The PDK used here is ASAP7 with modified .lib files: the timing, capacitance and power values were changed, while the .lef, .gds and wire RC files are unchanged. All results below are for the modified .lib, and differ from what the original PDK gives.

<file path="src/rtl/instruction_fetch_pkg.sv">
// Shared fetch-stage definitions: word geometry, opcode field and fetch state encoding.
package instruction_fetch_pkg;

   localparam int IF_ADDR_W = 8;
   localparam int IF_DATA_W = 32;
   localparam int OPC_W     = 6;

   localparam logic [OPC_W-1:0] IF_HALT_OPCODE = 6'b111111;

   typedef enum logic [1:0] {
      ST_LOAD   = 2'd0,
      ST_RUN    = 2'd1,
      ST_HALTED = 2'd2
   } fetch_state_t;

endpackage

</file>
<file path="src/rtl/instruction_fetch.sv">
// Fetch stage: shares the instruction memory port between loader and PC, tracks the one-cycle
// read latency and hands instruction+PC to decode over valid/ready with stall, redirect and halt.
module instruction_fetch
   import instruction_fetch_pkg::*;
#(
   parameter int                ADDR_W      = IF_ADDR_W,
   parameter int                DATA_W      = IF_DATA_W,
   parameter logic [ADDR_W-1:0] START_PC    = '0,
   parameter logic [OPC_W-1:0]  HALT_OPCODE = IF_HALT_OPCODE
) (
   input  logic              clk,
   input  logic              reset,
   input  logic              run,
   input  logic              ld_we,
   input  logic [ADDR_W-1:0] ld_addr,
   input  logic [DATA_W-1:0] ld_data,
   output logic              imem_mode,
   output logic              imem_we,
   output logic [ADDR_W-1:0] imem_addr,
   output logic [DATA_W-1:0] imem_wdata,
   input  logic [DATA_W-1:0] imem_rdata,
   output logic              if_valid,
   input  logic              if_ready,
   output logic [DATA_W-1:0] if_instr,
   output logic [ADDR_W-1:0] if_pc,
   input  logic              redirect,
   input  logic [ADDR_W-1:0] redirect_pc,
   output logic              halted
);

   fetch_state_t      st;
   logic [ADDR_W-1:0] fetch_pc;
   logic [ADDR_W-1:0] pend_pc;
   logic              pend_valid;

   logic stall;
   logic transfer;
   logic halt_seen;

   assign stall     = pend_valid & ~if_ready;
   assign transfer  = if_valid & if_ready;
   assign halt_seen = transfer && (imem_rdata[DATA_W-1 -: OPC_W] == HALT_OPCODE);

   assign imem_mode  = run;
   assign imem_we    = ld_we & ~run;
   assign imem_wdata = ld_data;

   assign if_instr = imem_rdata;
   assign if_pc    = pend_pc;
   assign if_valid = (st == ST_RUN) & pend_valid & ~redirect;
   assign halted   = (st == ST_HALTED);

   // While stalled the pending address is re-read so imem_rdata keeps showing the held word.
   always_comb begin
      imem_addr = ld_addr;
      case (st)
         ST_RUN:    imem_addr = stall ? pend_pc : fetch_pc;
         ST_HALTED: imem_addr = fetch_pc;
         default:   imem_addr = ld_addr;
      endcase
   end

   always_ff @(posedge clk or negedge reset) begin
      if (!reset) begin
         st         <= ST_LOAD;
         fetch_pc   <= START_PC;
         pend_pc    <= '0;
         pend_valid <= 1'b0;
      end else begin
         case (st)
            ST_LOAD: begin
               pend_valid <= 1'b0;
               fetch_pc   <= START_PC;
               if (run) st <= ST_RUN;
            end
            ST_RUN: begin
               if (!run) begin
                  st         <= ST_LOAD;
                  pend_valid <= 1'b0;
                  fetch_pc   <= START_PC;
               end else if (redirect) begin
                  fetch_pc   <= redirect_pc;
                  pend_valid <= 1'b0;
               end else if (halt_seen) begin
                  // The word already in flight behind the halt is dropped.
                  st         <= ST_HALTED;
                  pend_valid <= 1'b0;
               end else if (!stall) begin
                  pend_pc    <= fetch_pc;
                  pend_valid <= 1'b1;
                  fetch_pc   <= fetch_pc + ADDR_W'(1);
               end
            end
            ST_HALTED: begin
               if (!run) begin
                  st       <= ST_LOAD;
                  fetch_pc <= START_PC;
               end
            end
            default: begin
               st         <= ST_LOAD;
               pend_valid <= 1'b0;
               fetch_pc   <= START_PC;
            end
         endcase
      end
   end

endmodule
</file>
<file path="config.mk">
export PLATFORM = asap7
export DESIGN_NAME = instruction_fetch
export DESIGN_NICKNAME = d
export VERILOG_FILES = /design/src/rtl/instruction_fetch_pkg.sv /design/src/rtl/instruction_fetch.sv
export SDC_FILE = /design/constraint.sdc
export NUM_CORES = 1
export LEC_CHECK = 0
export BUFFER_PORTS_ARGS = -buffer_cell BUFx3_ASAP7_75t_R
export CAP_MARGIN = 25
export CORE_ASPECT_RATIO = 1.25
export CORE_MARGIN = 0.75
export CORE_UTILIZATION = 35
export CORNER = TC
export DETAILED_ROUTE_END_ITERATION = 12
export GPL_TIMING_DRIVEN = 0
export PLACE_DENSITY = 0.74
export SYNTH_ARGS = -nofsm -noshare
export SYNTH_HDL_FRONTEND = slang
export SYNTH_SLANG_ARGS = --single-unit
export TC_NLDM_LIB_FILES = /design/modified/asap7sc7p5t_AO_RVT_TT_nldm_211120.lib /design/modified/asap7sc7p5t_INVBUF_RVT_TT_nldm_220122.lib /design/modified/asap7sc7p5t_OA_RVT_TT_nldm_211120.lib /design/modified/asap7sc7p5t_SIMPLE_RVT_TT_nldm_211120.lib /design/modified/asap7sc7p5t_SEQ_RVT_TT_nldm_220123.lib
</file>
<file path="constraint.sdc">
# times in ps, capacitances in fF
create_clock -name clk -period 227 [get_ports clk]
set_input_delay 11.35 -clock clk [delete_from_list [all_inputs] [get_ports clk]]
set_output_delay 11.35 -clock clk [all_outputs]
set_load 2 [all_outputs]
</file>
<file path="asap7_excerpts/config.mk">
# From asap7/config.mk (excerpt)
# A value set with ?= is a default, which the design's own settings replace.
export DONT_USE_CELLS          = *x1p*_ASAP7* *xp*_ASAP7*
export DONT_USE_CELLS          += SDF* ICG*
export PLACE_DENSITY ?= 0.60
export MIN_ROUTING_LAYER       ?= M2
export MIN_CLK_ROUTING_LAYER   ?= M4
export MAX_ROUTING_LAYER       ?= M7
</file>
<file path="asap7_excerpts/tech.lef">
# From asap7/lef/asap7_tech_1x_201209.lef (excerpt)
LAYER M1
  TYPE ROUTING ;
  DIRECTION VERTICAL ;
  PITCH 0.036 ;
  WIDTH 0.018 ;
END M1
LAYER M2
  TYPE ROUTING ;
  DIRECTION HORIZONTAL ;
  WIDTH 0.018 ;
  PITCH 0.045 0.036 ;
END M2
LAYER M3
  TYPE ROUTING ;
  DIRECTION VERTICAL ;
  PITCH 0.036 ;
  WIDTH 0.018 ;
END M3
LAYER M4
  TYPE ROUTING ;
  DIRECTION HORIZONTAL ;
  PITCH 0.048 ;
  WIDTH 0.024 ;
END M4
LAYER M5
  TYPE ROUTING ;
  DIRECTION VERTICAL ;
  PITCH 0.048 ;
  WIDTH 0.024 ;
END M5
LAYER M6
  TYPE ROUTING ;
  DIRECTION HORIZONTAL ;
  PITCH 0.064 ;
  WIDTH 0.032 ;
END M6
LAYER M7
  TYPE ROUTING ;
  DIRECTION VERTICAL ;
  PITCH 0.064 ;
  WIDTH 0.032 ;
  TYPE ROUTING ;
  DIRECTION VERTICAL ;
END M7
# From asap7/lef/asap7sc7p5t_28_R_1x_220121a.lef (excerpt)
SITE asap7sc7p5t
  CLASS CORE ;
  SIZE 0.054 BY 0.270 ;
END asap7sc7p5t
</file>
<file path="asap7_excerpts/setRC.tcl">
# From asap7/setRC.tcl (excerpt)
# kohm/um and fF/um, for estimates until the routed wires are extracted.
set_layer_rc -layer M2 -resistance 4.62311E-02 -capacitance 1.84542E-01
set_layer_rc -layer M3 -resistance 3.63251E-02 -capacitance 1.53955E-01
set_layer_rc -layer M4 -resistance 2.03083E-02 -capacitance 1.89434E-01
set_layer_rc -layer M5 -resistance 1.93005E-02 -capacitance 1.71593E-01
set_layer_rc -layer M6 -resistance 1.18619E-02 -capacitance 1.76146E-01
set_layer_rc -layer M7 -resistance 1.25311E-02 -capacitance 1.47030E-01
set_wire_rc -signal -resistance 3.23151E-02 -capacitance 1.73323E-01
set_wire_rc -clock -resistance 5.13971E-02 -capacitance 1.44549E-01
</file>
<file path="asap7_excerpts/modified/cells.lib">
/* modified .lib (not the original values) */
/* Excerpt of the modified library that the flow read. It holds, for a selection of cell families,
   the type with the most total area after synthesis of the first run. Some cells of the worst setup
   path after layout of the first run are included. Delay tables are given for some arcs of that
   path, cut to the rows and columns near its slews and loads. Where several tables fit an arc's
   edges, the slowest sets its delay; tables that set no delay on this path are left out. The other
   tables are samples, cut to their first index points. Units and nominal conditions, the same in
   each file, are given once. Everything else is left out. */
/* /design/modified/asap7sc7p5t_AO_RVT_TT_nldm_211120.lib (modified) */
library (asap7sc7p5t_AO_RVT_TT_nldm_211120) {
  delay_model : table_lookup;
  capacitive_load_unit (1,ff);
  leakage_power_unit : "1pW";
  time_unit : "1ps";
  voltage_unit : "1V";
  nom_voltage : 0.7;
  lu_table_template (delay_template_7x7_x1) {
    variable_1 : input_net_transition;
    variable_2 : total_output_net_capacitance;
  }
  cell (AO21x1_ASAP7_75t_R) {
    area : 0.08748;
    leakage_power () {
      value : 148.026;
    }
    pin (Y) {
      direction : output;
      function : "(A1 * A2) + (B)";
      timing () {
        related_pin : "B";
        timing_sense : positive_unate;
        timing_type : combinational;
        when : "(!A1 * A2)";
        cell_fall (delay_template_7x7_x1) {
          index_1 ("10, 20, 40");
          index_2 ("0.72, 1.44, 2.88, 5.76");
          values ( \
            "15.4409, 17.5769, 21.2614, 28.0358", \
            "17.2322, 19.354, 23.0446, 29.824", \
            "20.2592, 22.4526, 26.2031, 33.0168" \
          );
        }
      }
    }
    pin (A1) {
      direction : input;
      capacitance : 0.739513;
    }
    pin (A2) {
      direction : input;
      capacitance : 0.758127;
    }
    pin (B) {
      direction : input;
      capacitance : 0.75908;
    }
  }
}
/* /design/modified/asap7sc7p5t_INVBUF_RVT_TT_nldm_220122.lib (modified) */
library (asap7sc7p5t_INVBUF_RVT_TT_nldm_211120) {
  lu_table_template (delay_template_7x7_x1) {
    variable_1 : input_net_transition;
    variable_2 : total_output_net_capacitance;
  }
  power_lut_template (power_template_7x7_x1) {
    variable_1 : input_transition_time;
    variable_2 : total_output_net_capacitance;
  }
  cell (BUFx12f_ASAP7_75t_R) {
    area : 0.26244;
    pin (Y) {
      direction : output;
      function : "A";
      timing () {
        related_pin : "A";
        timing_sense : positive_unate;
        timing_type : combinational;
        cell_fall (delay_template_7x7_x1) {
          index_1 ("20, 40");
          index_2 ("5.76, 11.52");
          values ( \
            "20.7576, 23.0215", \
            "26.4852, 28.8239" \
          );
        }
      }
    }
    pin (A) {
      direction : input;
      capacitance : 3.28003;
    }
  }
  cell (BUFx2_ASAP7_75t_R) {
    area : 0.0729;
    leakage_power () {
      value : 167.804;
    }
    pin (Y) {
      direction : output;
      function : "A";
      internal_power () {
        related_pin : "A";
        rise_power (power_template_7x7_x1) {
          index_1 ("5, 10, 20");
          index_2 ("1.44, 2.88");
          values ( \
            "0.172055, 0.180283", \
            "0.168447, 0.175991", \
            "0.160935, 0.165752" \
          );
        }
      }
    }
    pin (A) {
      direction : input;
      capacitance : 0.747991;
    }
  }
  cell (INVx1_ASAP7_75t_R) {
    area : 0.04374;
    leakage_power () {
      value : 55.2515;
    }
    pin (Y) {
      direction : output;
      function : "!A";
      timing () {
        related_pin : "A";
        timing_sense : negative_unate;
        timing_type : combinational;
        cell_rise (delay_template_7x7_x1) {
          index_1 ("5, 10");
          index_2 ("0.72, 1.44, 2.88");
          values ( \
            "4.62779, 6.59364, 10.4356", \
            "5.82857, 7.78265, 11.5996" \
          );
        }
      }
    }
    pin (A) {
      direction : input;
      capacitance : 0.737714;
    }
  }
}
/* /design/modified/asap7sc7p5t_OA_RVT_TT_nldm_211120.lib (modified) */
library (asap7sc7p5t_OA_RVT_TT_nldm_211120) {
  lu_table_template (delay_template_7x7_x1) {
    variable_1 : input_net_transition;
    variable_2 : total_output_net_capacitance;
  }
  cell (OA211x2_ASAP7_75t_R) {
    area : 0.11664;
    leakage_power () {
      value : 174.291;
    }
    pin (Y) {
      direction : output;
      function : "(A1 * B * C) + (A2 * B * C)";
    }
    pin (A1) {
      direction : input;
      capacitance : 0.536901;
    }
    pin (A2) {
      direction : input;
      capacitance : 0.568599;
    }
    pin (B) {
      direction : input;
      capacitance : 0.433193;
    }
    pin (C) {
      direction : input;
      capacitance : 0.444899;
    }
  }
  cell (OA21x2_ASAP7_75t_R) {
    area : 0.10206;
    pin (Y) {
      direction : output;
      function : "(A1 * B) + (A2 * B)";
      timing () {
        related_pin : "B";
        timing_sense : positive_unate;
        timing_type : combinational;
        when : "(A1 * !A2)";
        cell_rise (delay_template_7x7_x1) {
          index_1 ("10, 20, 40");
          index_2 ("1.44, 2.88");
          values ( \
            "22.2553, 25.821", \
            "24.4754, 28.0354", \
            "28.4163, 32.0196" \
          );
        }
      }
    }
    pin (A1) {
      direction : input;
      capacitance : 0.610152;
    }
    pin (A2) {
      direction : input;
      capacitance : 0.64338;
    }
    pin (B) {
      direction : input;
      capacitance : 0.629919;
    }
  }
}
/* /design/modified/asap7sc7p5t_SIMPLE_RVT_TT_nldm_211120.lib (modified) */
library (asap7sc7p5t_SIMPLE_RVT_TT_nldm_211120) {
  lu_table_template (delay_template_7x7_x1) {
    variable_1 : input_net_transition;
    variable_2 : total_output_net_capacitance;
  }
  power_lut_template (power_template_7x7_x1) {
    variable_1 : input_transition_time;
    variable_2 : total_output_net_capacitance;
  }
  cell (AND2x2_ASAP7_75t_R) {
    area : 0.08748;
    leakage_power () {
      value : 107.846;
    }
    pin (Y) {
      direction : output;
      function : "(A * B)";
      timing () {
        related_pin : "A";
        timing_sense : positive_unate;
        timing_type : combinational;
        cell_rise (delay_template_7x7_x1) {
          index_1 ("5, 10, 20");
          index_2 ("1.44, 2.88");
          values ( \
            "11.9692, 14.1763", \
            "12.7153, 14.9157", \
            "14.1372, 16.3339" \
          );
        }
      }
    }
    pin (A) {
      direction : input;
      capacitance : 0.565491;
    }
    pin (B) {
      direction : input;
      capacitance : 0.615797;
    }
  }
  cell (NAND2x1_ASAP7_75t_R) {
    area : 0.08748;
    leakage_power () {
      value : 66.6019;
    }
    pin (Y) {
      direction : output;
      function : "(!A) + (!B)";
      internal_power () {
        related_pin : "B";
        rise_power (power_template_7x7_x1) {
          index_1 ("5, 10");
          index_2 ("0.72, 1.44");
          values ( \
            "0.230735, 0.239914", \
            "0.221658, 0.228849" \
          );
        }
      }
    }
    pin (A) {
      direction : input;
      capacitance : 0.970379;
    }
    pin (B) {
      direction : input;
      capacitance : 0.970524;
    }
  }
  cell (NAND2x2_ASAP7_75t_R) {
    area : 0.1458;
    pin (Y) {
      direction : output;
      function : "(!A) + (!B)";
      timing () {
        related_pin : "B";
        timing_sense : negative_unate;
        timing_type : combinational;
        cell_rise (delay_template_7x7_x1) {
          index_1 ("5, 10");
          index_2 ("1.44, 2.88, 5.76");
          values ( \
            "6.07651, 8.26262, 12.4828", \
            "7.30945, 9.47545, 13.6479" \
          );
        }
      }
    }
    pin (A) {
      direction : input;
      capacitance : 1.88361;
    }
    pin (B) {
      direction : input;
      capacitance : 1.99873;
    }
  }
  cell (NOR2x1_ASAP7_75t_R) {
    area : 0.08748;
    leakage_power () {
      value : 58.2646;
    }
    pin (Y) {
      direction : output;
      function : "(!A * !B)";
    }
    pin (A) {
      direction : input;
      capacitance : 1.05143;
    }
    pin (B) {
      direction : input;
      capacitance : 1.06804;
    }
  }
  cell (NOR2x2_ASAP7_75t_R) {
    area : 0.1458;
    pin (Y) {
      direction : output;
      function : "(!A * !B)";
      timing () {
        related_pin : "A";
        timing_sense : negative_unate;
        timing_type : combinational;
        cell_fall (delay_template_7x7_x1) {
          index_1 ("20, 40");
          index_2 ("2.88, 5.76, 11.52");
          values ( \
            "12.9765, 16.7997, 24.266", \
            "17.3091, 22.1151, 29.8553" \
          );
        }
      }
    }
    pin (A) {
      direction : input;
      capacitance : 2.02733;
    }
    pin (B) {
      direction : input;
      capacitance : 2.15337;
    }
  }
  cell (OR3x1_ASAP7_75t_R) {
    area : 0.08748;
    leakage_power () {
      value : 73.102;
    }
    pin (Y) {
      direction : output;
      function : "(A) + (B) + (C)";
    }
    pin (A) {
      direction : input;
      capacitance : 0.745301;
    }
    pin (B) {
      direction : input;
      capacitance : 0.696858;
    }
    pin (C) {
      direction : input;
      capacitance : 0.697218;
    }
  }
  cell (OR5x1_ASAP7_75t_R) {
    area : 0.11664;
    pin (Y) {
      direction : output;
      function : "(A) + (B) + (C) + (D) + (E)";
      timing () {
        related_pin : "B";
        timing_sense : positive_unate;
        timing_type : combinational;
        cell_fall (delay_template_7x7_x1) {
          index_1 ("10, 20");
          index_2 ("0.72, 1.44, 2.88");
          values ( \
            "40.1049, 44.5117, 51.5346", \
            "42.1633, 46.5746, 53.605" \
          );
        }
      }
    }
    pin (A) {
      direction : input;
      capacitance : 0.650993;
    }
    pin (B) {
      direction : input;
      capacitance : 0.59178;
    }
    pin (C) {
      direction : input;
      capacitance : 0.589688;
    }
    pin (D) {
      direction : input;
      capacitance : 0.590481;
    }
    pin (E) {
      direction : input;
      capacitance : 0.637489;
    }
  }
  cell (TIEHIx1_ASAP7_75t_R) {
    area : 0.04374;
    leakage_power () {
      value : 0.832991;
    }
    pin (H) {
      direction : output;
      function : "1";
    }
  }
  cell (XNOR2x2_ASAP7_75t_R) {
    area : 0.16038;
    leakage_power () {
      value : 156.114;
    }
    pin (Y) {
      direction : output;
      function : "(A * B) + (!A * !B)";
      timing () {
        related_pin : "A";
        timing_sense : positive_unate;
        timing_type : combinational;
        when : "B";
        cell_rise (delay_template_7x7_x1) {
          index_1 ("5, 10");
          index_2 ("1.44, 2.88, 5.76");
          values ( \
            "18.3222, 21.4143, 26.7245", \
            "19.2882, 22.3799, 27.6912" \
          );
        }
      }
    }
    pin (A) {
      direction : input;
      capacitance : 1.01156;
    }
    pin (B) {
      direction : input;
      capacitance : 0.977962;
    }
  }
}
/* /design/modified/asap7sc7p5t_SEQ_RVT_TT_nldm_220123.lib (modified) */
library (asap7sc7p5t_SEQ_RVT_TT_nldm_220123) {
  lu_table_template (delay_template_7x7) {
    variable_1 : input_net_transition;
    variable_2 : total_output_net_capacitance;
  }
  power_lut_template (passive_power_template_7x1) {
    variable_1 : input_transition_time;
  }
  cell (DFFASRHQNx1_ASAP7_75t_R) {
    area : 0.37908;
    leakage_power () {
      value : 248.157;
    }
    pin (QN) {
      direction : output;
      function : "IQN";
      timing () {
        related_pin : "CLK";
        timing_sense : non_unate;
        timing_type : rising_edge;
        cell_rise (delay_template_7x7) {
          index_1 ("20, 40");
          index_2 ("1.44, 2.88, 5.76, 11.52");
          values ( \
            "59.1056, 67.2901, 80.8291, 104.156", \
            "64.4462, 72.6413, 86.1841, 109.488" \
          );
        }
      }
    }
    pin (CLK) {
      direction : input;
      capacitance : 0.50456;
      internal_power () {
        when : "(!D * !RESETN * !SETN * !QN)";
        rise_power (passive_power_template_7x1) {
          index_1 ("5, 10");
          values ( \
            "0.304396, 0.301083" \
          );
        }
      }
    }
    pin (D) {
      direction : input;
      capacitance : 0.61223;
    }
    pin (RESETN) {
      direction : input;
      capacitance : 0.806371;
    }
    pin (SETN) {
      direction : input;
      capacitance : 1.1766;
    }
    ff (IQN,IQNN) {
      clear : "!SETN";
      clocked_on : "CLK";
      next_state : "!D";
      preset : "!RESETN";
    }
  }
}
</file>
Results with the modified .lib:
---- After elaboration in Yosys (flattened, before gate mapping) ----
Cells that the tools add are included.
storage, ports and cells
  bits of input ports ..................... 86
  word-level logic and storage cells ...... 50
  register bits ........................... 19
operators by class
  reduce and logical (&&, ||, !) cells .... 6
  multiplexer cells ....................... 19
  bitwise operators ....................... 10
  eq/ne operators ......................... 10
  $add $sub $neg .......................... 1
operators by type and width
  cell                   number
  $mux W8                6
  $pmux W8 S2            2
  $mux W2                5
  $add A8 B1 Y8 const B  1
  $ne A4 B4 Y1 const B   2
  $reduce_and A4 Y1      2
  $eq A6 B6 Y1 const B   1
  $ne A3 B3 Y1 const B   2
  $pmux W2 S3            1
  $and A1 B1 Y1          5
  $ne A5 B5 Y1 const B   1
  $not A1 Y1             5
  $mux W1                4
  $ne A2 B2 Y1 const B   2
  $reduce_and A3 Y1      1
  $eq A2 B1 Y1 const B   1
  $eq A2 B2 Y1 const B   1
  $logic_not A2 Y1       1
  $pmux W1 S2            1
  $reduce_and A2 Y1      1
  $logic_and A1 B1 Y1    1

---- Depth between registers and ports, before layout ----
Gate-level depths: netlist of the first run.
  depth in word-level cells ............... 9
  depth in mapped cells ................... 7
  depth with buffers taken out ............ 5

---- Worst setup path before layout of the first run ----
Ideal clock, no wire load.
  kind .................................... register to register
  from .................................... register pend_valid
  to ...................................... register pend_pc[7] (netlist: if_pc[7])
  buffers on the path ..................... 2
  period minus slack after synthesis ...... 244.3 ps
  data arrival time ....................... 226.2 ps
  setup slack ............................. -17.3 ps
  library setup time ...................... 18.0 ps
  required time ........................... 209.0 ps
  stages on the path, launching flop included .. 8
  cells stage by stage .................... DFFASRHQNx1 > NOR2x2 > OR5x1 > AO21x1 > BUFx6f > BUFx12f > NAND2x1 > OA21x2
on the way
  word-level cells in the longest chain between the ends .. 6
ends and longest elaborated chain
  item                         line                     RTL
  start: declaration           instruction_fetch.sv:34  logic pend_valid;
  start signal: assignment     instruction_fetch.sv:68  pend_valid <= 1'b0;
  start signal: assignment     instruction_fetch.sv:72  pend_valid <= 1'b0;
  start signal: assignment     instruction_fetch.sv:79  pend_valid <= 1'b0;
  $and A1 B1 Y1 (2 in a row)   instruction_fetch.sv:50  assign if_valid = (st == ST_RUN) & pend_valid & ~redirect;
  $and A1 B1 Y1                instruction_fetch.sv:41  assign transfer = if_valid & if_ready;
  $logic_and A1 B1 Y1          instruction_fetch.sv:42  assign halt_seen = transfer && (imem_rdata[DATA_W-1 -: OPC_W] == HALT_OPCODE);
  $not A1 Y1 (no line)         --
  $reduce_and A4 Y1 (no line)  --
  end signal: assignment       instruction_fetch.sv:89  pend_pc <= fetch_pc;
  end: declaration             instruction_fetch.sv:33  logic [ADDR_W-1:0] pend_pc;
Parallel ways exist; a longest one is shown, timed or not.
A chain may end at the register's enable or synchronous reset.

---- Final worst setup path of the first run ----
Same ends and word-level chain as after synthesis.

---- The excerpt's cells in the synthesized netlist of the first run ----
instances and area
  cell type         number  total area (µm²)
  DFFASRHQNx1       19      7.203
  BUFx2             73      5.322
  NAND2x1           24      2.100
  OA211x2           16      1.866
  NOR2x1            19      1.662
  OA21x2            13      1.327
  AO21x1            12      1.050
  INVx1             23      1.006
  OR3x1             11      0.962
  AND2x2            6       0.525
  BUFx12f           1       0.262
  OR5x1             2       0.233
  XNOR2x2           1       0.160
  NOR2x2            1       0.146
  TIEHIx1           1       0.044
  other types (13)  29      3.310
  all cells         251     27.177

---- Cell delays on the worst setup path of the routed design of the first run ----
Extracted parasitics: loads include the wires, and delays are computed at the effective capacitance, not at the whole load.
launch
  kind .................................... register to register
  clock arrival at the launching flip-flop .. 48.7 ps
arc by arc
  cell type    timing arc  transitions  wire delay to the input (ps)  input transition (ps)  fanout  load capacitance (fF)  cell delay (ps)
  DFFASRHQNx1  CLK->QN     rise->rise   0.0                           39.2                   2       2.94                   72.6
  NOR2x2       A->Y        rise->fall   0.2                           38.6                   3       4.82                   20.0
  BUFx6f       A->Y        fall->fall   0.3                           22.4                   6       9.09                   24.1
  OR5x1        B->Y        fall->fall   1.8                           17.3                   1       1.41                   45.8
  AO21x1       B->Y        fall->fall   0.2                           20.8                   1       2.02                   20.8
  BUFx6f       A->Y        fall->fall   0.3                           13.4                   8       13.87                  24.5
  BUFx12f      A->Y        fall->fall   0.7                           21.2                   5       7.18                   21.5
  NAND2x2      B->Y        fall->rise   0.5                           9.6                    1       0.74                   6.2
  OA21x2       B->Y        rise->rise   0.1                           13.9                   1       0.84                   21.6
at the end point
  data arrival time ....................... 309.8 ps
  required time ........................... 265.5 ps
  setup slack ............................. -44.3 ps

Results with the modified .lib:
==> results of run 1 <==
## worst min path at each step
stage,start,end,slack [ps],depth (start not counted)
6_report,imem_rdata[28],st[1]$_DFFE_PN0P_,1,4
5_1_grt,redirect_pc[7],fetch_pc[7]$_DFFE_PN0P_,0.2,4
4_1_cts,reset,fetch_pc[6]$_DFFE_PN0P_,0.4,3
2_1_floorplan,reset,fetch_pc[0]$_DFFE_PN0P_,-9,0
3_5_place_dp,reset,fetch_pc[1]$_DFFE_PN0P_,19,1
3_3_place_gp,reset,fetch_pc[3]$_DFFE_PN0P_,19,1
## layout by cell type (no fill, tap or decap), types with 5 or more instances in the layout
master       netlist  routed
BUFx3              0     123
BUFx2             73      88
INVx1             23      23
NAND2x1           24      22
DFFASRHQNx1       19      19
TIEHIx1            1      19
OA211x2           16      16
NOR2x1            19      15
OA21x2            13      13
AO21x1            12      12
OR3x1             11      11
BUFx6f             1       8
AND2x2             6       6
AND3x1             6       6
AO32x1             7       6
NOR2x2             1       5
## layer usage
| metal | track usage | wire length [um] | vias up |
|---|---|---|---|
| M1 | - | - | 1090 |
| M2 | 0.164 | 249 | 1420 |
| M3 | 0.179 | 381 | 265 |
| M4 | 0.0445 | 105 | 71 |
| M5 | 0.0279 | 43 | 0 |
| M6 | 0 | 0 | 0 |
| M7 | 0 | 0 | - |
## cells by family (layout without fill, tap and decap cells)
family                 Yosys count  count (layout)  synth area share
XOR/XNOR                         1               1           0.00590
AND/OR/NAND/NOR                 76              76             0.252
flip-flops                      19              19             0.265
buffers and inverters           99             247             0.250
AO/OA/AOI/OAI                   55              55             0.225
other                            1              19           0.00161
## final cells by class
class                      instances  area (um2)  share of cell area
multi-input combinational        132        13.7               0.312
timing repair buffer             145        12.7               0.290
sequential                        19        7.20               0.164
buffer                            74        6.02               0.137
tap                               72        2.10              0.0478
inverter                          24        1.06              0.0242
tie                               19       0.831              0.0189
clock buffer                       3       0.219             0.00498
clock inverter                     1      0.0583             0.00133
## per-stage QoR
stage | power [mW] | instance area (um2)
3_5_place_dp | 0.268 | 39.8
3_3_place_gp | 0.267 | 39.8
6_report | 0.333 | 43.9
2_1_floorplan | 0.199 | 28.0
5_1_grt | 0.343 | 43.9
4_1_cts | 0.329 | 42.9
## sequential cells by signal, summed over array words and instances, names as in the netlist
signal and flops:
st 2, fetch_pc 8, pend_valid 1, if_pc 8
## worst max-delay path, cell delays in order, from the launching register on
cell and delay [ps]:
DFFASRHQNx1 73, NOR2x2 20, BUFx6f 24, OR5x1 46, AO21x1 21, BUFx6f 24
BUFx12f 21, NAND2x2 6, OA21x2 22
## power by group through the flow
| stage | clock network, mW | registers (mW) | logic (mW) |
|---|---|---|---|
| after detailed placement | 0 | 0.111 | 0.157 |
| after floorplan | 0 | 0.109 | 0.0898 |
| after CTS | 0.0505 | 0.108 | 0.170 |
| after global routing | 0.0533 | 0.109 | 0.181 |
| final | 0.0505 | 0.108 | 0.174 |
| after global placement | 0 | 0.111 | 0.156 |
## what timing repair did
action | in CTS | in global routing
hold buffers | 17 | 1
pin swaps | 10 | 14
endpoints found under the hold margin | 30 | 3
gates resized for setup | 14 | 10
endpoints found under the setup margin | 24 | 26
gates cloned | 1 | 1
setup buffers | 11 | 3
==> results.toml, run 1 <==
[run_status]
status = "finished with violations"
violations = "setup timing"

[pwr]
internal_power_mw = 0.208
switching_power_mw = 0.125
power_density_nw_per_um2 = 7570
sw_frac_of_total = 0.376
power_frac_clock = 0.152
seq_power_share = 0.325
p_leak_nw = 43.7
vdd_drop_max_mv = 2.21
pwr-share-comb = 0.523

[critical_path]
critical_path_arrival_ps = 310
cp-start-kind = "flop"
crit_end = "if_pc[7]$_DFFE_PN0P_"
required_ps = 266
regToRegSetupSlack_ps = -44
cp_max_fo = 8
rr_worst_depth = 8
worst_setup_path_end_kind = "flop"
rr_startpoint = "pend_valid$_DFFE_PN0P_"
crit_type = "reg2reg"
timing.rr.end = "if_pc[7]$_DFFE_PN0P_"
crit_path_start = "pend_valid$_DFFE_PN0P_"

[sta]
finalClockSkew_ps = 6.39
slew_viol_final = 0
hold_viol = 0
fin_crit_ps = 271
fin_setup_tns_ps = -706
fin_ws_ps = -44.3
max_slew_margin = 0.720
tightest_slew_ps = 89.6
timing.fmax_mhz = 3690
timing.hold.ws_ps = 1.40
rsz0062_at_grt = "true"
finalSetupViolations = 25
final.period_utilization = 1.20

[layout]
syn_to_final_growth_pct = 61.7
drive_above_1_share = 0.657
nets = 504
num_antenna_cells = 0
final_cells = 489
final_core_util = 0.577
fillCellCount = 439

[route]
route.detailed.drc = 0
viasPerCell = 5.82
first_iter_violations = 46
post_drt_wl_per_cell_um = 1.60
postRouteWirelength_um = 780
drtPass1Iterations = 3
num_vias = 2846
detail-route-antenna-nets = 0

[clock_tree]
cts_tree = "done"
path_clk_slew_ps = 39
cts_buffer_depth = 2
clk_latency_ps = 49
cts_buffers = 3
cts.sinks = 19
h-tree-depth = 1
clock-root-buffer = "BUFx2"

[yosys]
synth_common_cells = "73 x BUFx2, 24 x NAND2x1, 23 x INVx1"
ys_ff_latch = 19
synthTopCellsByArea = "DFFASRHQNx1 27%, BUFx2 20%, NAND2x1 7.7%"
async_flop_share = 1.00
avgSynthCellArea_um2 = 0.108
ys.flop_type = "DFFASRHQNx1"
ys_types = 28
yosysSeqAreaShare = 0.265
synth_top_area_share = 0.265
yosysTopAreaCell = "DFFASRHQNx1"
synth.most_common_cell = "BUFx2"
netlist_instances = 251
yosysWarningCount = 1
syn-cell-area_um2 = 27.2

[floorplan]
num_rows = 36
num_io_pins = 170
die-height_um = 11.4
core_area_um2 = 76.1
die_w_um = 9.38
start_util = 0.357
dieArea_um2 = 106

[hold_path]
hold_class = "in2reg"

[placed_design]
place_ws_ps = -29.5
gp_congestion = 0.552
dp_cells = 452
portBuffers = 111
dp_hpwl_um = 616

[global_routing]
grt-ovfl-total = 0
grt_max_degree = 20
grt_pass1_vias = 2781
grt_usage = 0.0854
grt_pass1_wl_um = 1190

[run]
max_cap_violations = 0
No activity file was read; power rests on OpenSTA's default activity.
==> run 2: changes to the inputs <==
- CAP_MARGIN: 25 -> 20
- clock period: 227 -> 240 ps (I/O delays scaled with it)
Results with the modified .lib:
==> run 2 against run 1 <==
  * The flow still finishes with violations (setup timing)
  * Register-to-register slack better by 17 ps
  * Highest routed layer unchanged
  * Flip-flop and latch count unchanged
  * Count of clock-buffer cells in the layout unchanged
  * Sequential share of layout area up 0.23 points
  * Core utilization down 0.80 points
  * Via count down 0.21%
  * Global-route usage up 0.33 points
  * Critical path type is now reg2out
  * Non-clock buffer count down 1
  * Clock power down 8.9%
  * Hold slack better by 1.4 ps
  * Sequential power down 6%
==> results.toml, run 2 (synthesis results as in run 1) <==
[placed_design]
place_area_um2 = 39.8
gp_congestion = 0.557
dp_hpwl_um = 628
portBuffers = 111
dp_cells = 452

[route]
num_vias = 2840
detail-route-antenna-nets = 0
postRouteWirelength_um = 778
wl_m3_um = 365
post_drt_wl_per_cell_um = 1.59
dr.max_layer_used = "M5"
viasPerCell = 5.82
drtPass1Iterations = 4
route.detailed.drc = 0
wl_m2_um = 250
dr_wl_m4_um = 119
first_iter_violations = 64

[layout]
drive_above_1_share = 0.644
syn_to_final_growth_pct = 59.4
fillCellCount = 421
final_area_um2 = 43.3
layout_common_cells = "122 x BUFx3, 89 x BUFx2, 24 x INVx1, 23 x NAND2x1"
nets = 503
num_antenna_cells = 0
layout_commonest_cell = "BUFx3"
final_core_util = 0.569
final_cells = 488

[floorplan]
die_w_um = 9.38
die-height_um = 11.4
num_rows = 36
num_io_pins = 170
core_area_um2 = 76.1
dieArea_um2 = 106
start_util = 0.357

[global_routing]
grt_usage = 0.0887
grt_pass1_vias = 2818
grt-ovfl-total = 0
grt_pass1_wl_um = 1210
grt_max_degree = 20

[critical_path]
worst_setup_path_end_kind = "output pin"
cp_max_fo = 6
crit_type = "reg2out"
required_ps = 228
cp-start-kind = "flop"
critical_path_arrival_ps = 260
regToRegSetupSlack_ps = -27
crit_path_start = "pend_valid$_DFFE_PN0P_"
rr_startpoint = "pend_valid$_DFFE_PN0P_"

[sta]
finalClockSkew_ps = 4.88
rsz0062_at_grt = "true"
fin_ws_ps = -32.1
finalSetupViolations = 21
tightest_slew_ps = 90.9
max_slew_margin = 0.716
final.period_utilization = 1.13
timing.fmax_mhz = 3680
fin_crit_ps = 272
hold_viol = 0
slew_viol_final = 0

[clock_tree]
cts_buffer_depth = 2
clk_latency_ps = 48
path_clk_slew_ps = 33
cts_tree = "done"
cts_buffers = 3
clock-root-buffer = "BUFx2"
h-tree-depth = 1
cts.sinks = 19

[hold_path]
hold_class = "in2reg"
min_from = "imem_rdata[27]"

[pwr]
vdd_drop_max_mv = 2.00
power_mw = 0.312
power_density_nw_per_um2 = 7190
p_leak_nw = 42.6

[run_status]
status = "finished with violations"
violations = "setup timing"

[run]
max_cap_violations = 0
==> run 2: cell types whose count changed in the layout (fill, tap and decap cells not counted), sizes merged <==
cell  change
BUF       -1
==> run 2: per-stage QoR <==
stage          setup WS, ps  TNS [ps]  hold slack [ps]
5_1_grt               -39.2      -523            0.118
2_1_floorplan         -3.67     -7.26            -8.32
3_5_place_dp          -16.3     -69.6             19.8
6_report              -32.1      -378             2.78
4_1_cts               -30.4      -324            0.703
3_3_place_gp          -13.8     -51.3             19.4
==> run 2: worst paths after layout <==
check                                             to  cells past startpoint
worst max-delay path                    imem_addr[7]                      7
worst min-delay path               st[0]$_DFFE_PN0P_                      5
worst max register to register  if_pc[6]$_DFFE_PN0P_                      8
worst min register to register  if_pc[0]$_DFFE_PN0P_                      1
max in group asynchronous          st[1]$_DFFE_PN0P_                      4
min in group asynchronous       if_pc[6]$_DFFE_PN0P_                      4
==> run 2: repair_timing <==
| action | 4_1_cts | 5_1_grt |
|---|---|---|
| setup endpoints to repair | 24 | 25 |
| cloned | 2 | 0 |
| pin swaps | 10 | 5 |
| hold buffers | 16 | 2 |
| endpoints found under the hold margin | 30 | 2 |
| resized for setup | 18 | 2 |
| setup buffers | 11 | 3 |
==> run 2: metal layers <==
metal	track usage	up-vias
M2	0.182	1425
M6	0	0
M4	0.0496	67
M3	0.169	260
M5	0.0352	0
M7	0	-
M1	-	1088
==> run 2: critical path, stage by stage (launching register included) <==
cell         delay (ps)
DFFASRHQNx1          77
NOR2x2               21
BUFx6f               23
NAND2x1               6
OA211x2              34
AO21x1               17
AO21x1               15
BUFx3                18
==> run 2: area by class of cell <==
type                            instances  area, um2  area share
Multi-Input combinational cell        132       13.4       0.308
Timing Repair Buffer                  144       12.6       0.291
Sequential cell                        19       7.20       0.166
Buffer                                 74       5.90       0.136
Tap cell                               72       2.10      0.0485
Inverter                               24       1.06      0.0246
Tie cell                               19      0.831      0.0192
Clock buffer                            3      0.219     0.00505
Clock inverter                          1     0.0437     0.00101
==> run 2: power by group <==
part           switching [mW]  internal, mW  leakage (nW)
Sequential             0.0122        0.0902          2.67
Clock                  0.0326        0.0135         0.279
Combinational          0.0713        0.0918          39.7
Total                   0.116         0.195          42.6
==> run 3: changes to the inputs <==
- HOLD_SLACK_MARGIN: not set -> 6.0
Results with the modified .lib:
==> run 3 against run 2 <==
  * The flow still finishes with violations (setup timing)
  * First-iteration DRC count is 11% higher
  * Flip-flop and latch count did not move
  * Power grew 1.0%
  * Combinational power up 2%
  * Cell count is 2.5% higher
  * Fmax grew 0.33%
  * Final area up 2.0%
  * Critical path depth unchanged
  * Die area did not move
  * Largest cell class unchanged
==> results.toml, run 3 (synthesis results as in run 1) <==
[run_status]
status = "finished with violations"
violations = "setup timing"

[clock_tree]
clock-root-buffer = "BUFx2"
path_clk_slew_ps = 35
clk_latency_ps = 48
cts_buffers = 3
h-tree-depth = 1
cts_tree = "done"
cts_buffer_depth = 2
cts.sinks = 19

[pwr]
seq_power_share = 0.325
power_mw = 0.315
pwr-share-comb = 0.529
sw_frac_of_total = 0.371
power_density_nw_per_um2 = 7120
p_leak_nw = 43.7
internal_power_mw = 0.198
vdd_drop_max_mv = 2.01
power_frac_clock = 0.146
switching_power_mw = 0.117

[sta]
finalClockSkew_ps = 4.66
rsz0062_at_grt = "true"
final.period_utilization = 1.13
timing.fmax_mhz = 3690
slew_viol_final = 0
timing.hold.ws_ps = 11.5
fin_crit_ps = 271
max_slew_margin = 0.717
tightest_slew_ps = 90.6
fin_ws_ps = -31.2
hold_viol = 0
finalSetupViolations = 21

[route]
viasPerCell = 5.78
route.detailed.drc = 0
postRouteWirelength_um = 782
drtPass1Iterations = 4
first_iter_violations = 71
post_drt_wl_per_cell_um = 1.56
num_vias = 2892
detail-route-antenna-nets = 0

[layout]
fillCellCount = 420
final_core_util = 0.581
final_area_um2 = 44.2
layout_common_cells = "122 x BUFx3, 101 x BUFx2, 24 x INVx1, 23 x NAND2x1"
num_antenna_cells = 0
drive_above_1_share = 0.654
syn_to_final_growth_pct = 62.7
layout_commonest_cell = "BUFx3"
nets = 515

[critical_path]
cp-start-kind = "flop"
rr_startpoint = "pend_valid$_DFFE_PN0P_"
regToRegSetupSlack_ps = -27
crit_chain = "NOR2x2, BUFx6f, NAND2x1, OA211x2, AO21x1, AO21x1, BUFx3"
cp_max_fo = 6
timing.rr.end = "if_pc[6]$_DFFE_PN0P_"
rr_worst_depth = 8
required_ps = 228
worst_setup_path_end_kind = "output pin"
worst_path_max_delay_cell = "DFFASRHQNx1"
critical_path_arrival_ps = 259
crit_type = "reg2out"
cp_slowest_stage_delay_ps = 77
cp_common_cell = "AO21x1"

[floorplan]
die-height_um = 11.4
dieArea_um2 = 106
num_io_pins = 170
start_util = 0.357
num_rows = 36
die_w_um = 9.38
core_area_um2 = 76.1

[hold_path]
hold_class = "in2reg"
hold_depth = 4
min_to = "fetch_pc[0]$_DFFE_PN0P_"
min_from = "redirect_pc[0]"

[placed_design]
portBuffers = 111
place_area_um2 = 39.8
gp_congestion = 0.557
dp_hpwl_um = 628
place_ws_ps = -16.3

[global_routing]
grt_max_degree = 20
grt-ovfl-total = 0
grt_usage = 0.0896
grt_pass1_vias = 2865
grt_pass1_wl_um = 1230

[run]
max_cap_violations = 0
run 3: area by class of cell:
cell class / instances / area, um2 / share of cell area
clock buffers: 3 / 0.219 / 0.00495
well taps: 72 / 2.10 / 0.0475
multi-input cells: 132 / 13.4 / 0.302
flip-flops and latches: 19 / 7.20 / 0.163
plain buffers: 74 / 5.90 / 0.134
clock inverters: 1 / 0.0437 / 0.000989
inverters: 24 / 1.06 / 0.0241
repair buffers: 156 / 13.5 / 0.305
tie cells: 19 / 0.831 / 0.0188
run 3: metrics by stage:
step / cells / setup TNS [ps]
2_1_floorplan: 269 / -7.26
3_3_place_gp: 452 / -51.3
3_5_place_dp: 452 / -69.6
4_1_cts: 497 / -324
5_1_grt: 500 / -513
6_report: 500 / -364
run 3: worst max-delay path by stage:
stage,from,end,slack [ps],cells past startpoint
global route,pend_valid$_DFFE_PN0P_,imem_addr[7],-38,7
detailed placement,pend_valid$_DFFE_PN0P_,if_pc[7]$_DFFE_PN0P_,-16,7
global placement,pend_valid$_DFFE_PN0P_,if_pc[7]$_DFFE_PN0P_,-14,7
floorplan,pend_valid$_DFFE_PN0P_,if_pc[7]$_DFFE_PN0P_,-4,7
finish,pend_valid$_DFFE_PN0P_,imem_addr[7],-31,7
CTS,pend_valid$_DFFE_PN0P_,imem_addr[6],-30,7
run 3: metal layers:
layer  GRT usage  vias to the layer above  wire (um)  part of all wire
M6             0                        0          0                 0
M7             0                        -          0                 0
M1             -                     1112          -                 -
M3         0.172                      272        362              0.46
M4        0.0488                       65        124              0.16
M2         0.184                     1443        253              0.32
M5        0.0352                        0         42             0.054
run 3: worst max-delay path: cells and delay by family, from the launching register on:
kind	cells	cell delay [ps]
simple gates	2	27
compound gates	3	65
buf+inv	2	41
flops	1	77
run 3: power by group through the flow:
stage | combinational (mW) | sequential [mW] | clock (mW)
after floorplan | 0.0849 | 0.103 | 0
after CTS | 0.166 | 0.103 | 0.0472
after global placement | 0.148 | 0.105 | 0
final | 0.167 | 0.102 | 0.0459
after global routing | 0.174 | 0.103 | 0.0499
after detailed placement | 0.149 | 0.105 | 0
run 3: what timing repair did:
| item | 4_1_cts | 5_1_grt |
|---|---|---|
| setup buffers | 11 | 3 |
| hold buffers | 29 | 1 |
| endpoints found under the hold margin | 30 | 1 |
| endpoints found under the setup margin | 24 | 25 |
| gates resized for setup | 18 | 2 |
| pin swaps | 10 | 5 |
| gates cloned | 2 | 0 |
